File: config.mk
export PLATFORM = asap7
export DESIGN_NAME = port_out_pwm
export DESIGN_NICKNAME = d
export VERILOG_FILES = /design/src/rtl/mppt_pkg.sv /design/src/rtl/pwm_dead_time.sv /design/src/rtl/port_out_pwm.sv
export SDC_FILE = /design/constraint.sdc
export NUM_CORES = 1
export LEC_CHECK = 0
export ABC_AREA = 0
export BUFFER_PORTS_ARGS = -buffer_cell BUFx2_ASAP7_75t_R
export CAP_MARGIN = 20
export CELL_PAD_IN_SITES_DETAIL_PLACEMENT = 0
export CELL_PAD_IN_SITES_GLOBAL_PLACEMENT = 1
export CORE_AREA = 2.5 2.5 8.5 11
export CORNER = TC
export CTS_BUF_LIST = BUFx4_ASAP7_75t_R BUFx8_ASAP7_75t_R
export DETAILED_ROUTE_END_ITERATION = 7
export DIE_AREA = 0 0 11 13.5
export GPL_TIMING_DRIVEN = 0
export PLACE_DENSITY_LB_ADDON = 0.2
export SLEW_MARGIN = 20
export SYNTH_ARGS = -nofsm -noshare
export SYNTH_HDL_FRONTEND = slang
export SYNTH_SLANG_ARGS = --single-unit
File: constraint.sdc
# times in ps, capacitances in fF
create_clock -name clk -period 225 [get_ports clk]
set_input_delay 33.75 -clock clk [delete_from_list [all_inputs] [get_ports clk]]
set_output_delay 33.75 -clock clk [all_outputs]
set_load 1 [all_outputs]
File: src/rtl/mppt_pkg.sv
// Shared types and constants for the MPPT open-loop chain.
package mppt_pkg;

  localparam int DATA_W = 6;

  typedef enum logic [1:0] {
    IDLE = 2'd0,
    RUN  = 2'd1,
    STOP = 2'd2
  } state_e;

  // Bit positions inside the en[3:0] strobe bus
  localparam int EN_SAMPLE = 0;
  localparam int EN_LOAD   = 1;
  localparam int EN_START  = 2;
  localparam int EN_STOP   = 3;

endpackage

File: src/rtl/pwm_dead_time.sv
// Complementary gate drive with delayed rising edges; falling edges pass straight through.
// Used by port_out_pwm only when PORT_OUT_DEADTIME_EN is defined.
module pwm_dead_time #(
  parameter int DEADTIME = 2
) (
  input  logic clk,
  input  logic rst,
  input  logic in,
  output logic out_p,
  output logic out_n
);
  import mppt_pkg::*;

  logic [DEADTIME-1:0] hist_q, hist_d;

  always_comb begin
    hist_d = (hist_q << 1) | DEADTIME'(in);
  end

  // History resets to all ones so neither side drives right out of reset.
  always_ff @(posedge clk) begin
    if (rst) hist_q <= '1;
    else     hist_q <= hist_d;
  end

  assign out_p = in & (&hist_q);
  assign out_n = ~in & ~(|hist_q);

endmodule

File: src/rtl/port_out_pwm.sv
// Output port of the MPPT chain: clamped duty register and fixed-period PWM with a mid-on-time sample strobe.
// Define PORT_OUT_DEADTIME_EN to get the complementary pwm_n drive with dead-time insertion.
module port_out_pwm #(
  parameter int DATA_W   = mppt_pkg::DATA_W,
  parameter int PERIOD   = 64,
  parameter int DUTY_MIN = 2,
  parameter int DUTY_MAX = 60,
  parameter int DEADTIME = 2
) (
  input  logic              clk,
  input  logic              rst,
  input  logic [DATA_W-1:0] d_i,
  input  logic [3:0]        en,
  output logic [DATA_W-1:0] D,
  output logic              pwm,
  output logic              pwm_n,
  output logic              period_end,
  output logic              sample_req,
  output logic              busy
);
  import mppt_pkg::*;

  localparam int CNT_W = (PERIOD > 1) ? $clog2(PERIOD) : 1;
  localparam logic [CNT_W-1:0] CNT_LAST = CNT_W'(PERIOD - 1);

  state_e            state_q, state_d;
  logic [CNT_W-1:0]  cnt_q, cnt_d;
  logic [DATA_W-1:0] d_q, d_d, duty_act_q, duty_act_d;
  logic              pwm_raw_q, pwm_raw_d;
  logic              period_end_q, period_end_d;
  logic              sample_req_q, sample_req_d;
  logic              busy_q, busy_d;
  logic [DATA_W-1:0] d_clamped, cnt_ext;
  logic              active, at_last;

  assign active  = (state_q != IDLE);
  assign at_last = (cnt_q == CNT_LAST);
  assign cnt_ext = DATA_W'(cnt_q);

  always_comb begin
    d_clamped = d_i;
    if (d_i < DATA_W'(DUTY_MIN))      d_clamped = DATA_W'(DUTY_MIN);
    else if (d_i > DATA_W'(DUTY_MAX)) d_clamped = DATA_W'(DUTY_MAX);
  end

  always_comb begin
    state_d    = state_q;
    cnt_d      = cnt_q;
    duty_act_d = duty_act_q;
    d_d        = en[EN_LOAD] ? d_clamped : d_q;

    case (state_q)
      IDLE: begin
        cnt_d = '0;
        // stop wins over a simultaneous start
        if (en[EN_START] && !en[EN_STOP]) begin
          state_d    = RUN;
          duty_act_d = d_q;
        end
      end
      RUN:     if (en[EN_STOP]) state_d = STOP;
      STOP:    if (at_last)     state_d = IDLE;
      default: state_d = IDLE;
    endcase

    // Duty is only ever swapped at the period boundary.
    if (active) begin
      cnt_d = at_last ? '0 : cnt_q + 1'b1;
      if (at_last) duty_act_d = d_q;
    end

    pwm_raw_d    = active && (cnt_ext < duty_act_q);
    period_end_d = active && at_last;
    sample_req_d = active && (cnt_ext == (duty_act_q >> 1));
    busy_d       = (state_d != IDLE);
  end

  always_ff @(posedge clk) begin
    if (rst) begin
      state_q      <= IDLE;
      cnt_q        <= '0;
      d_q          <= '0;
      duty_act_q   <= '0;
      pwm_raw_q    <= 1'b0;
      period_end_q <= 1'b0;
      sample_req_q <= 1'b0;
      busy_q       <= 1'b0;
    end else begin
      state_q      <= state_d;
      cnt_q        <= cnt_d;
      d_q          <= d_d;
      duty_act_q   <= duty_act_d;
      pwm_raw_q    <= pwm_raw_d;
      period_end_q <= period_end_d;
      sample_req_q <= sample_req_d;
      busy_q       <= busy_d;
    end
  end

  assign D          = d_q;
  assign period_end = period_end_q;
  assign sample_req = sample_req_q;
  assign busy       = busy_q;

`ifdef PORT_OUT_DEADTIME_EN
  logic unused_en;
  assign unused_en = en[EN_SAMPLE];

  pwm_dead_time #(
    .DEADTIME (DEADTIME)
  ) u_dead_time (
    .clk   (clk),
    .rst   (rst),
    .in    (pwm_raw_q),
    .out_p (pwm),
    .out_n (pwm_n)
  );
`else
  // en[0] belongs to the input side; DEADTIME has no role without the complementary drive.
  logic unused_cfg;
  assign unused_cfg = ^{en[EN_SAMPLE], 32'(DEADTIME)};

  assign pwm   = pwm_raw_q;
  assign pwm_n = 1'b0;
`endif

endmodule

==> summary.md, run 1 <==
| Metric | Value |
|---|---|
| Psw | `0.0000597 W` |
| Row count | `30` |
| GRT overflow | `0` |
| Placed Cells incl. Taps | `209` |
| Final period utilization | `101%` |
| Cell variety after synth | `23` |
| Clock power frac | `29.8%` |
| Post-synthesis adder-cell area fraction | `0%` |
| Int Pwr | `0.000198 W` |
| Area fraction in compound gates after synthesis | `19.8%` |
| WHS Path Cells | `2` |
| Slew HR | `79.3%` |
| First-pass DRT Iterations | `4` |
| Final non-filler cell total | `218` |
| Cell Area, Placed | `19.7 µm²` |
| Most frequent cells in the layout | `26 x INVx1, 24 x BUFx2, 23 x DFFHQNx1` |
| CTS max path bufs | `2` |
| Synthesized instance count | `129` |
| Post-DRT Antenna Nets | `0` |
| Number of diodes | `0` |
| Gate power share | `16.9%` |
| Status | `finished, violations left` |
| RSZ-0062 raised after global routing | `yes` |
| Failing checks | `negative setup slack` |
| Worst-Skew Late Latency | `54 ps` |
| CTS tree | `done` |
| Cell taking the most area after synthesis | `DFFHQNx1` |
| Footprint of the multi-input gates | `7.87 µm²` |
| WS Path Type | `register to register` |
| Post-synthesis xor/xnor area fraction | `7.78%` |
| Post-Layout Inst Area | `20.6 µm²` |
| CTS Buf Count | `3` |
| Crit-path max FO | `7` |
| CTS sink count | `24` |
| Root Driver | `BUFx4` |
| Post-DR wirelength/cell | `1.41 µm` |
| CP Launch Type | `register` |
| Ratio of cells with drive above 1 in the final layout | `45.6%` |
| Synth area leaders | `DFFHQNx1 42%, OA211x2 9.9%, XNOR2x2 7.8%` |
| Simple-gate share of the synthesized area | `20.2%` |
| Fillers | `268` |
| Nets | `171` |
| Die Y | `13.5 µm` |
| Setup_tns | `-6.03 ps` |
| Worst-path clk slew | `26 ps` |
| Fmax | `4410 MHz` |
| Max IR drop VDD | `2.02 mV` |
| Max-Cap Viols | `0` |
| DR iter-0 viols | `23` |
| Power Density | `12500 nW/µm²` |
| Area growth syn-to-layout | `24.8%` |
| DR vias/cell | `5.10` |
| Largest net degree at the start of global routing | `14` |
| Sequential fraction of the synthesis area | `42.4%` |
| #FFs+latches synth | `24` |
| Worst Setup End Kind | `register` |
| Die Wd | `11 µm` |
| Vias in the first global route | `1139` |
| CTS H-tree depth | `1` |
| Post-DP HPWL | `251 µm` |
| LEAKAGE | `17.9 nW` |
| Hold Path Class | `input pin to register` |
| Final worst setup slack | `-1.65 ps` |
| WP data arrival | `276 ps` |
| Seq pwr share | `53.3%` |
| Post-synthesis net count | `141` |
| Post-synth top area share | `42.4%` |
| Post-route minimum period | `227 ps` |
| Final Hold Fails | `0` |
| Total number of vias | `1111` |
| Mapped cell area | `16.5 µm²` |
| Post-Route WL | `308 µm` |
| Full die area | `149 µm²` |
| Most common cell after layout, fill and taps aside | `INVx1` |
| GRT Resource Usage Total | `2.67%` |
| Register Area | `7.01 µm²` |
| First-pass GRT wire length | `509 µm` |
| Ys Warns | `1` |
| Port Buffers | `20` |
| Main combinational cell family by area after synthesis | `simple AND/OR/NAND/NOR gates` |
| Worst endpoint required time | `275 ps` |
| Switching Fraction | `23.2%` |
| Starting Density | `34.3%` |
| Final setup violation count | `4` |
| Layout Skew | `2.92 ps` |
| RePlAce Congestion | `0.515` |
| # IOs | `23` |
| Fin Hold WS | `4.42 ps` |
| Worst-Margin Slew | `66.4 ps` |
| Core ar. | `48.1 µm²` |
| Synthesized area per cell | `0.128 µm²` |
| Max Slew Vio Count | `0` |
| Hold Buf Count CTS | `0` |
| Residual DRC | `0` |
| Register-to-Register Path Depth | `4` |
==> flip-flops by register name (all words and copies together), names as in the netlist <==
signal and count:
pwm 1, cnt_ext 6, D 6, busy 1
state_q 2, sample_req 1, duty_act_q 6, period_end 1
==> stage by stage <==
stage | setup slack (ps) | total power, W | utilization, %
after detailed placement | -37.2 | 0.000187 | 40.9
after CTS | -10.6 | 0.000260 | 43.1
after global placement | -38.6 | 0.000186 | 40.9
final | -1.65 | 0.000257 | 42.8
after global routing | -8.59 | 0.000266 | 42.8
after floorplan | -21.4 | 0.000176 | -
==> routing by layer <==
metal	track usage, %	wire, µm	vias to the layer above	part of all wire [%]
M5	1.16	15	0	4.9
M4	1.82	32	13	10
M7	0	0	-	0
M2	4.37	107	579	35
M1	-	-	482	-
M3	5.69	152	37	49
M6	0	0	0	0
==> power by group through the flow <==
stage	combinational [W]	sequential, W	clock [W]
after global placement	0.0000439	0.000143	0
final	0.0000436	0.000137	0.0000766
after CTS	0.0000449	0.000137	0.0000778
after detailed placement	0.0000442	0.000143	0
after global routing	0.0000463	0.000138	0.0000820
after floorplan	0.0000334	0.000142	0
==> worst max-delay path, cell delays in order, from the launching register on <==
cell	delay, ps
DFFHQNx1	58
OR5x1	54
OR3x2	49
AO21x1	26
OA211x2	34
==> Yosys cell counts <==
cell,n
NAND2x1,8
AND3x1,5
OA211x2,14
XNOR2x2,8
AO22x1,1
OR5x1,2
BUFx2,4
OR3x1,2
NOR2x1,4
INVx1,26
NAND3x1,1
TIELOx1,1
NAND2x2,1
AND4x1,4
OA222x2,1
OR2x2,3
OA21x2,5
AND2x2,4
AO21x1,8
DFFHQNx1,24
BUFx6f,1
OAI21x1,1
OR3x2,1
==> kinds of logic (layout without fill, tap and decap cells) <==
kind of cell	count (synthesis)	count (layout)
AOI/OAI and AO/OA	30	30
and+or+nand+nor	35	35
other	1	1
xor gates and xnor gates	8	8
buffers and inverters	31	60
DFF	24	24
==> path summary, 6_finish.rpt <==
path,start,endpoint,slack [ps]
worst min register to register,D[0],D[0],74
worst max-delay path,cnt_ext[3],duty_act_q[4],-2
worst max register to register,cnt_ext[3],duty_act_q[4],-2
worst min-delay path,en[2],state_q[0],4
==> area by class of cell <==
class,instances,area share (%)
repair buffers,26,9.64
well taps,60,8.50
clock buffers,4,2.34
multi-input cells,73,38.3
inverters,26,5.53
tie cells,1,0.213
flip-flops and latches,24,34.1
plain buffers,4,1.42
==> repair_timing <==
action                                  4_1_cts  5_1_grt
setup buffers                                 6        0
endpoints found under the setup margin        6        6
resized for setup                             1        0
pin swaps                                     5        7
No activity file was read; power rests on OpenSTA's default activity.
==> run 2: changes to the inputs <==
==> constraint.sdc (replaced) <==
# times in ps, capacitances in fF
create_clock -name clk -period 225 [get_ports clk]
set_input_delay 11.25 -clock clk [delete_from_list [all_inputs] [get_ports clk]]
set_output_delay 11.25 -clock clk [all_outputs]
set_load 1 [all_outputs]
==> run 2 against run 1 <==
  * The flow still finishes with violations (negative setup slack)
  * Power grew 0.89%
  * Die area unchanged
  * Sequential power is essentially flat
  * Utilization increased by 1.1 points
  * Via count grew 2.9%
  * Worst setup slack improved by 0.46 ps
  * Combinational power rose by 4%
  * Sequential share of layout area shrank 0.83 points
  * Highest routed layer unchanged
  * Fmax grew 0.20%
  * Clock power about the same
  * Clock skew grew 0.32 ps
==> summary.md, run 2 (same netlist as run 1, synthesis figures left out) <==
| Metric | Value |
|---|---|
| Max IR drop VDD | `2.05 mV (was 2.02 mV)` |
| Number of diodes | `0 (unchanged)` |
| DR iter-0 viols | `27 (was 23)` |
| First-pass GRT wire length | `519 µm (was 509 µm)` |
| RSZ-0062 raised after global routing | `yes (unchanged)` |
| Worst endpoint required time | `275 ps (about the same)` |
| CTS sink count | `24 (unchanged)` |
| Total number of vias | `1143 (was 1111)` |
| Gate power share | `17.5% (was 16.9%)` |
| Max-Cap Viols | `0 (unchanged)` |
| Hold Path Class | `input pin to register (unchanged)` |
| WS Path Type | `register to register (unchanged)` |
| Port Buffers | `20 (unchanged)` |
| Final Hold Fails | `0 (unchanged)` |
| Final setup violation count | `4 (unchanged)` |
| Row count | `30 (unchanged)` |
| Full die area | `149 µm² (unchanged)` |
| Residual DRC | `0 (unchanged)` |
| Die Y | `13.5 µm (unchanged)` |
| Core ar. | `48.1 µm² (unchanged)` |
| Critical path's slowest cell | `DFFHQNx1 (unchanged)` |
| Int Pwr | `0.000199 W (was 0.000198 W)` |
| Final non-filler cell total | `225 (was 218)` |
| CP top delay family | `simple AND/OR/NAND/NOR gates (unchanged)` |
| Switching Fraction | `23.3% (was 23.2%)` |
| Final period utilization | `101% (about the same)` |
| Final core occ | `43.8% (was 42.8%)` |
| Slew HR | `79.2% (was 79.3%)` |
| Cell Area, Placed | `19.7 µm² (unchanged)` |
| Layout Skew | `3.24 ps (was 2.92 ps)` |
| Worst-Margin Slew | `66.4 ps (about the same)` |
| Most frequent cells in the layout | `31 x BUFx2, 26 x INVx1, 23 x DFFHQNx1 (was 26 x INVx1, 24 x BUFx2, 23 x DFFHQNx1)` |
| Crit-path max FO | `7 (unchanged)` |
| Fmax | `4420 MHz (was 4410 MHz)` |
| Psw | `0.0000605 W (was 0.0000597 W)` |
| CTS tree | `done (unchanged)` |
| RePlAce Congestion | `0.515 (unchanged)` |
| Worst-path clk slew | `26 ps (about the same)` |
| WP data arrival | `276 ps (about the same)` |
| Seq pwr share | `52.8% (was 53.3%)` |
| GRT Resource Usage Total | `2.70% (was 2.67%)` |
| Clock power frac | `29.6% (was 29.8%)` |
| Final worst setup slack | `-1.19 ps (was -1.65 ps)` |
| CP Launch Type | `register (unchanged)` |
| Post-route minimum period | `226 ps (was 227 ps)` |
| Nets | `178 (was 171)` |
| # IOs | `23 (unchanged)` |
| Placed Cells incl. Taps | `209 (unchanged)` |
| Failing checks | `negative setup slack (unchanged)` |
| Critical path cell sequence | `OR5x1, OR3x2, AO21x1, OA211x2 (unchanged)` |
| Post-DR wirelength/cell | `1.38 µm (was 1.41 µm)` |
| CP max stage delay | `58 ps (about the same)` |
| Area growth syn-to-layout | `27.9% (was 24.8%)` |
| CTS max path bufs | `2 (unchanged)` |
| Worst Setup End Kind | `register (unchanged)` |
| DR vias/cell | `5.08 (was 5.10)` |
| Root Driver | `BUFx4 (unchanged)` |
| Post-Layout Inst Area | `21.1 µm² (was 20.6 µm²)` |
| Post-DP HPWL | `251 µm (unchanged)` |
| Die Wd | `11 µm (unchanged)` |
| Vias in the first global route | `1179 (was 1139)` |
| Setup_tns | `-4.39 ps (was -6.03 ps)` |
| LEAKAGE | `18.4 nW (was 17.9 nW)` |
| CTS Buf Count | `3 (unchanged)` |
| Power Density | `12300 nW/µm² (was 12500 nW/µm²)` |
| First-pass DRT Iterations | `4 (unchanged)` |
| Post-DRT Antenna Nets | `0 (unchanged)` |
| Max Slew Vio Count | `0 (unchanged)` |
| Worst-Skew Late Latency | `54 ps (about the same)` |
| Ratio of cells with drive above 1 in the final layout | `47.9% (was 45.6%)` |
| Status | `finished, violations left (unchanged)` |
| GRT overflow | `0 (unchanged)` |
| Post-Route WL | `311 µm (was 308 µm)` |
| CTS H-tree depth | `1 (unchanged)` |
| Largest net degree at the start of global routing | `14 (unchanged)` |
| Most common cell after layout, fill and taps aside | `BUFx2 (was INVx1)` |
| Starting Density | `34.3% (unchanged)` |
| CP bufs+invs | `0 (unchanged)` |
==> run 2: cell types whose count changed in the layout (fill, tap and decap cells not counted) <==
cell,change
BUFx2,+7
==> run 2: timing repair <==
item                                   4_1_cts  5_1_grt
setup buffers                                6        0
pin swaps                                    5        7
setup endpoints to repair                    6        6
resized for setup                            1        0
hold buffers                                 7        0
endpoints found under the hold margin        5        0
==> run 2: worst paths after layout <==
| kind | cells after the start | to | from | slack [ps] |
|---|---|---|---|---|
| worst min-delay path | 4 | cnt_ext[1] | rst | 4 |
| worst min register to register | 2 | D[0] | D[0] | 73 |
| worst max-delay path | 4 | duty_act_q[4] | cnt_ext[3] | -1 |
| worst max register to register | 4 | duty_act_q[4] | cnt_ext[3] | -1 |
==> run 2: per-layer routing <==
layer / global-route usage, % / vias up / routed length, µm
M1: - / 496 / -
M3: 5.92 / 37 / 156
M4: 1.80 / 13 / 34
M6: 0 / 0 / 0
M7: 0 / - / 0
M5: 0.992 / 0 / 11
M2: 4.41 / 597 / 108
==> run 2: worst min-delay path, cell delays in order <==
cell and delay, ps:
BUFx2 13, BUFx2 19, AO21x1 20, NOR2x1 13
==> run 2: stage by stage <==
step / hold WS [ps] / power, W / worst slack (ps)
final: 3.79 / 0.000260 / -1.19
after detailed placement: 42.5 / 0.000187 / -37.2
after global routing: 5.42 / 0.000268 / -8.59
after CTS: 4.39 / 0.000262 / -10.6
after global placement: 42.5 / 0.000186 / -38.6
after floorplan: 22.8 / 0.000176 / -21.4
==> run 2: cell type report <==
class / count / area, µm²
flip-flops and latches: 24 / 7.01
inverters: 26 / 1.14
clock buffers: 4 / 0.481
fillers: 269 / 27.0
tie cells: 1 / 0.0437
plain buffers: 4 / 0.292
repair buffers: 33 / 2.49
well taps: 60 / 1.75
multi-input cells: 73 / 7.87
==> run 2: power groups by stage <==
stage | clock network (W) | registers, W | logic, W
floorplan | 0 | 0.000142 | 0.0000334
global placement | 0 | 0.000143 | 0.0000439
detailed placement | 0 | 0.000143 | 0.0000442
CTS | 0.0000778 | 0.000137 | 0.0000470
global route | 0.0000820 | 0.000138 | 0.0000485
finish | 0.0000769 | 0.000137 | 0.0000455
==> run 3: changes to the inputs <==
PLACE_DENSITY_LB_ADDON = 0.1   (was 0.2)
SYNTH_HIERARCHICAL = 1   (was default)
SYNTH_MINIMUM_KEEP_SIZE = 0   (was default)
==> run 3 against run 2 <==
  * The run still ends with negative setup slack unresolved
  * Flip-flop and latch count stayed put
  * Clock power is 15% lower
  * Register-to-register slack worse by 7 ps
  * Sequential power hardly changed
  * First-iteration DRC count is 3.7% higher
  * Count of clock-buffer cells in the layout is 1 lower
  * Non-clock buffer count is 1 higher
  * Via count is 1.4% lower
  * Synthesized cell count stayed put
  * Combinational power hardly changed
  * Critical endpoint is now duty_act_q[3]
==> summary.md, run 3 <==
| Metric | Value |
|---|---|
| Number of diodes | `0 (unchanged)` |
| Residual DRC | `0 (unchanged)` |
| Post-synthesis net count | `141 (unchanged)` |
| Root Driver | `BUFx4 (unchanged)` |
| Die Wd | `11 µm (unchanged)` |
| RSZ-0062 raised after global routing | `yes (unchanged)` |
| Row count | `30 (unchanged)` |
| Worst-Margin Slew | `70.0 ps (was 66.4 ps)` |
| Fillers | `277 (was 269)` |
| Port Buffers | `20 (unchanged)` |
| Largest net degree at the start of global routing | `15 (was 14)` |
| Crit-path max FO | `7 (unchanged)` |
| Synth area leaders | `DFFHQNx1 42%, OA211x2 9.9%, XNOR2x2 7.8% (unchanged)` |
| Area growth syn-to-layout | `27.8% (was 27.9%)` |
| Ratio of cells with drive above 1 in the final layout | `48.2% (was 47.9%)` |
| Total number of vias | `1127 (was 1143)` |
| Top cells by count, synth | `26 x INVx1, 24 x DFFHQNx1, 14 x OA211x2 (unchanged)` |
| Power Density | `11800 nW/µm² (was 12300 nW/µm²)` |
| R2r startpoint | `cnt_ext[3] (unchanged)` |
| FF-to-FF End | `duty_act_q[3] (was duty_act_q[4])` |
| Most frequent cell after synthesis | `INVx1 (unchanged)` |
| First-pass GRT wire length | `509 µm (was 519 µm)` |
| Register-to-Register Path Depth | `4 (unchanged)` |
| Final core occ | `43.8% (about the same)` |
| Die Y | `13.5 µm (unchanged)` |
| CTS sink count | `24 (unchanged)` |
| Post-synthesis adder-cell area fraction | `0% (unchanged)` |
| CP Launch Type | `register (unchanged)` |
| Mapped cell area | `16.5 µm² (unchanged)` |
| Ys Warns | `32 (was 1)` |
| Max-Cap Viols | `0 (unchanged)` |
| Worst Setup End Kind | `register (unchanged)` |
| Sequential fraction of the synthesis area | `42.4% (unchanged)` |
| Worst endpoint required time | `268 ps (was 275 ps)` |
| Cell taking the most area after synthesis | `DFFHQNx1 (unchanged)` |
| CTS max path bufs | `2 (unchanged)` |
| Synthesized area per cell | `0.128 µm² (unchanged)` |
| CTS Buf Count | `3 (unchanged)` |
| GRT overflow | `0 (unchanged)` |
| Synthesized instance count | `129 (unchanged)` |
| Post-Route WL | `315 µm (was 311 µm)` |
| Post-DP HPWL | `260 µm (was 251 µm)` |
| #FFs+latches synth | `24 (unchanged)` |
| Ys async rst share | `0% (unchanged)` |
| CTS tree | `done (unchanged)` |
| Hold Path Class | `input pin to register (unchanged)` |
| Post-route minimum period | `233 ps (was 226 ps)` |
| Hold EP | `cnt_ext[1] (unchanged)` |
| Core ar. | `48.1 µm² (unchanged)` |
| R2R Setup Slk | `-8 ps (was -1 ps)` |
| WS Path Type | `register to register (unchanged)` |
| Total power | `0.000249 W (was 0.000260 W)` |
| Vias in the first global route | `1155 (was 1179)` |
| Worst Hold Launch | `rst (unchanged)` |
| Layout Skew | `3.22 ps (was 3.24 ps)` |
| CTS H-tree depth | `1 (unchanged)` |
| Post-synthesis xor/xnor area fraction | `7.78% (unchanged)` |
| Full die area | `149 µm² (unchanged)` |
| RePlAce Congestion | `0.508 (was 0.515)` |
| Final Hold Fails | `0 (unchanged)` |
| Pre-CTS WS | `-38.9 ps (was -37.2 ps)` |
| WHS Path Cells | `4 (unchanged)` |
| Worst-Skew Late Latency | `54 ps (about the same)` |
| Nets | `179 (was 178)` |
| Max Slew Vio Count | `0 (unchanged)` |
| Main combinational cell family by area after synthesis | `simple AND/OR/NAND/NOR gates (unchanged)` |
| LEAKAGE | `18.5 nW (was 18.4 nW)` |
| Max IR drop VDD | `2.74 mV (was 2.05 mV)` |
| Final non-filler cell total | `226 (was 225)` |
| Area fraction in compound gates after synthesis | `19.8% (unchanged)` |
| Slew HR | `78.1% (was 79.2%)` |
| # IOs | `23 (unchanged)` |
| Register Area | `7.01 µm² (unchanged)` |
| DR iter-0 viols | `28 (was 27)` |
| Post-DRT Antenna Nets | `0 (unchanged)` |
| Final period utilization | `104% (was 101%)` |
| Setup_tns | `-40.4 ps (was -4.39 ps)` |
| Final worst setup slack | `-8.09 ps (was -1.19 ps)` |
| Starting Density | `34.3% (unchanged)` |
| WP data arrival | `276 ps (about the same)` |
| Post-DR wirelength/cell | `1.39 µm (was 1.38 µm)` |
| First-pass DRT Iterations | `3 (was 4)` |
| Fmax | `4290 MHz (was 4420 MHz)` |
| DR vias/cell | `4.99 (was 5.08)` |
| Failing checks | `negative setup slack (unchanged)` |
| Status | `finished, violations left (unchanged)` |
| Worst-path clk slew | `27 ps (was 26 ps)` |
| Post-synth top area share | `42.4% (unchanged)` |
| Simple-gate share of the synthesized area | `20.2% (unchanged)` |
| Cell variety after synth | `23 (unchanged)` |
| Final setup violation count | `6 (was 4)` |
| Placed Cells incl. Taps | `209 (unchanged)` |
| Most common cell after layout, fill and taps aside | `BUFx2 (unchanged)` |
| Footprint of the multi-input gates | `7.87 µm² (unchanged)` |
| GRT Resource Usage Total | `2.70% (about the same)` |
| Synth Flop Type | `DFFHQNx1 (unchanged)` |
| Most frequent cells in the layout | `31 x BUFx2, 26 x INVx1, 23 x DFFHQNx1 (unchanged)` |
==> run 3: kinds of logic (layout without fill, tap and decap cells) <==
family          count (synthesis)  after routing
other cells                     1              1
buf+inv                        31             68
simple gates                   35             35
compound gates                 30             30
flops                          24             24
xor+xnor                        8              8
==> run 3: layout make-up <==
type | count | share of cell area [%]
inverter | 26 | 5.40
tie | 1 | 0.208
tap | 60 | 8.30
clock buffer | 3 | 1.45
multi-input combinational | 73 | 37.4
clock inverter | 1 | 0.346
buffer | 4 | 1.38
sequential | 24 | 33.3
timing repair buffer | 34 | 12.2
==> run 3: worst max path at each step <==
| stage | startpoint | to | slack (ps) | depth (start not counted) |
|---|---|---|---|---|
| 6_report | cnt_ext[3] | duty_act_q[3] | -8 | 4 |
| 5_1_grt | cnt_ext[3] | duty_act_q[3] | -13 | 4 |
| 4_1_cts | cnt_ext[0] | duty_act_q[1] | -27 | 5 |
| 3_5_place_dp | cnt_ext[1] | duty_act_q[0] | -39 | 4 |
| 3_3_place_gp | cnt_ext[3] | duty_act_q[4] | -39 | 4 |
| 2_1_floorplan | cnt_ext[3] | duty_act_q[0] | -21 | 4 |
==> run 3: stage by stage <==
step | area [µm²] | hold WS [ps]
detailed placement | 19.7 | 42.7
floorplan | 16.5 | 22.8
finish | 21.1 | 1.47
global placement | 19.7 | 42.4
CTS | 21.0 | 1.41
global route | 21.1 | 2.32
==> run 3: power breakdown <==
group           total, W  switching [W]  internal [W]
Sequential      0.000137     0.00000356      0.000134
Combinational  0.0000457      0.0000193     0.0000264
Clock          0.0000657      0.0000395     0.0000262
Total           0.000249      0.0000624      0.000186
==> run 3: routing by layer <==
metal | share of wire (%) | track usage [%] | vias to the layer above | routed length (µm)
M1 | - | - | 498 | -
M2 | 33 | 4.04 | 587 | 103
M3 | 51 | 5.84 | 30 | 161
M4 | 12 | 2.09 | 12 | 37
M5 | 3.8 | 1.21 | 0 | 12
M6 | 0 | 0 | 0 | 0
M7 | 0 | 0 | - | 0
==> run 3: what timing repair did <==
| item | CTS | global route |
|---|---|---|
| endpoints found under the hold margin | 5 | 0 |
| hold buffers | 7 | 0 |
| pin swaps | 8 | 6 |
| gates resized for setup | 1 | 0 |
| setup buffers | 5 | 2 |
| endpoints found under the setup margin | 6 | 6 |
| cloned | 0 | 0 |
==> run 3: worst max-delay path, stage by stage (launching register included) <==
cell,delay (ps)
DFFHQNx1,58
OR5x1,57
OR3x2,50
NAND2x2,23
OA211x2,32
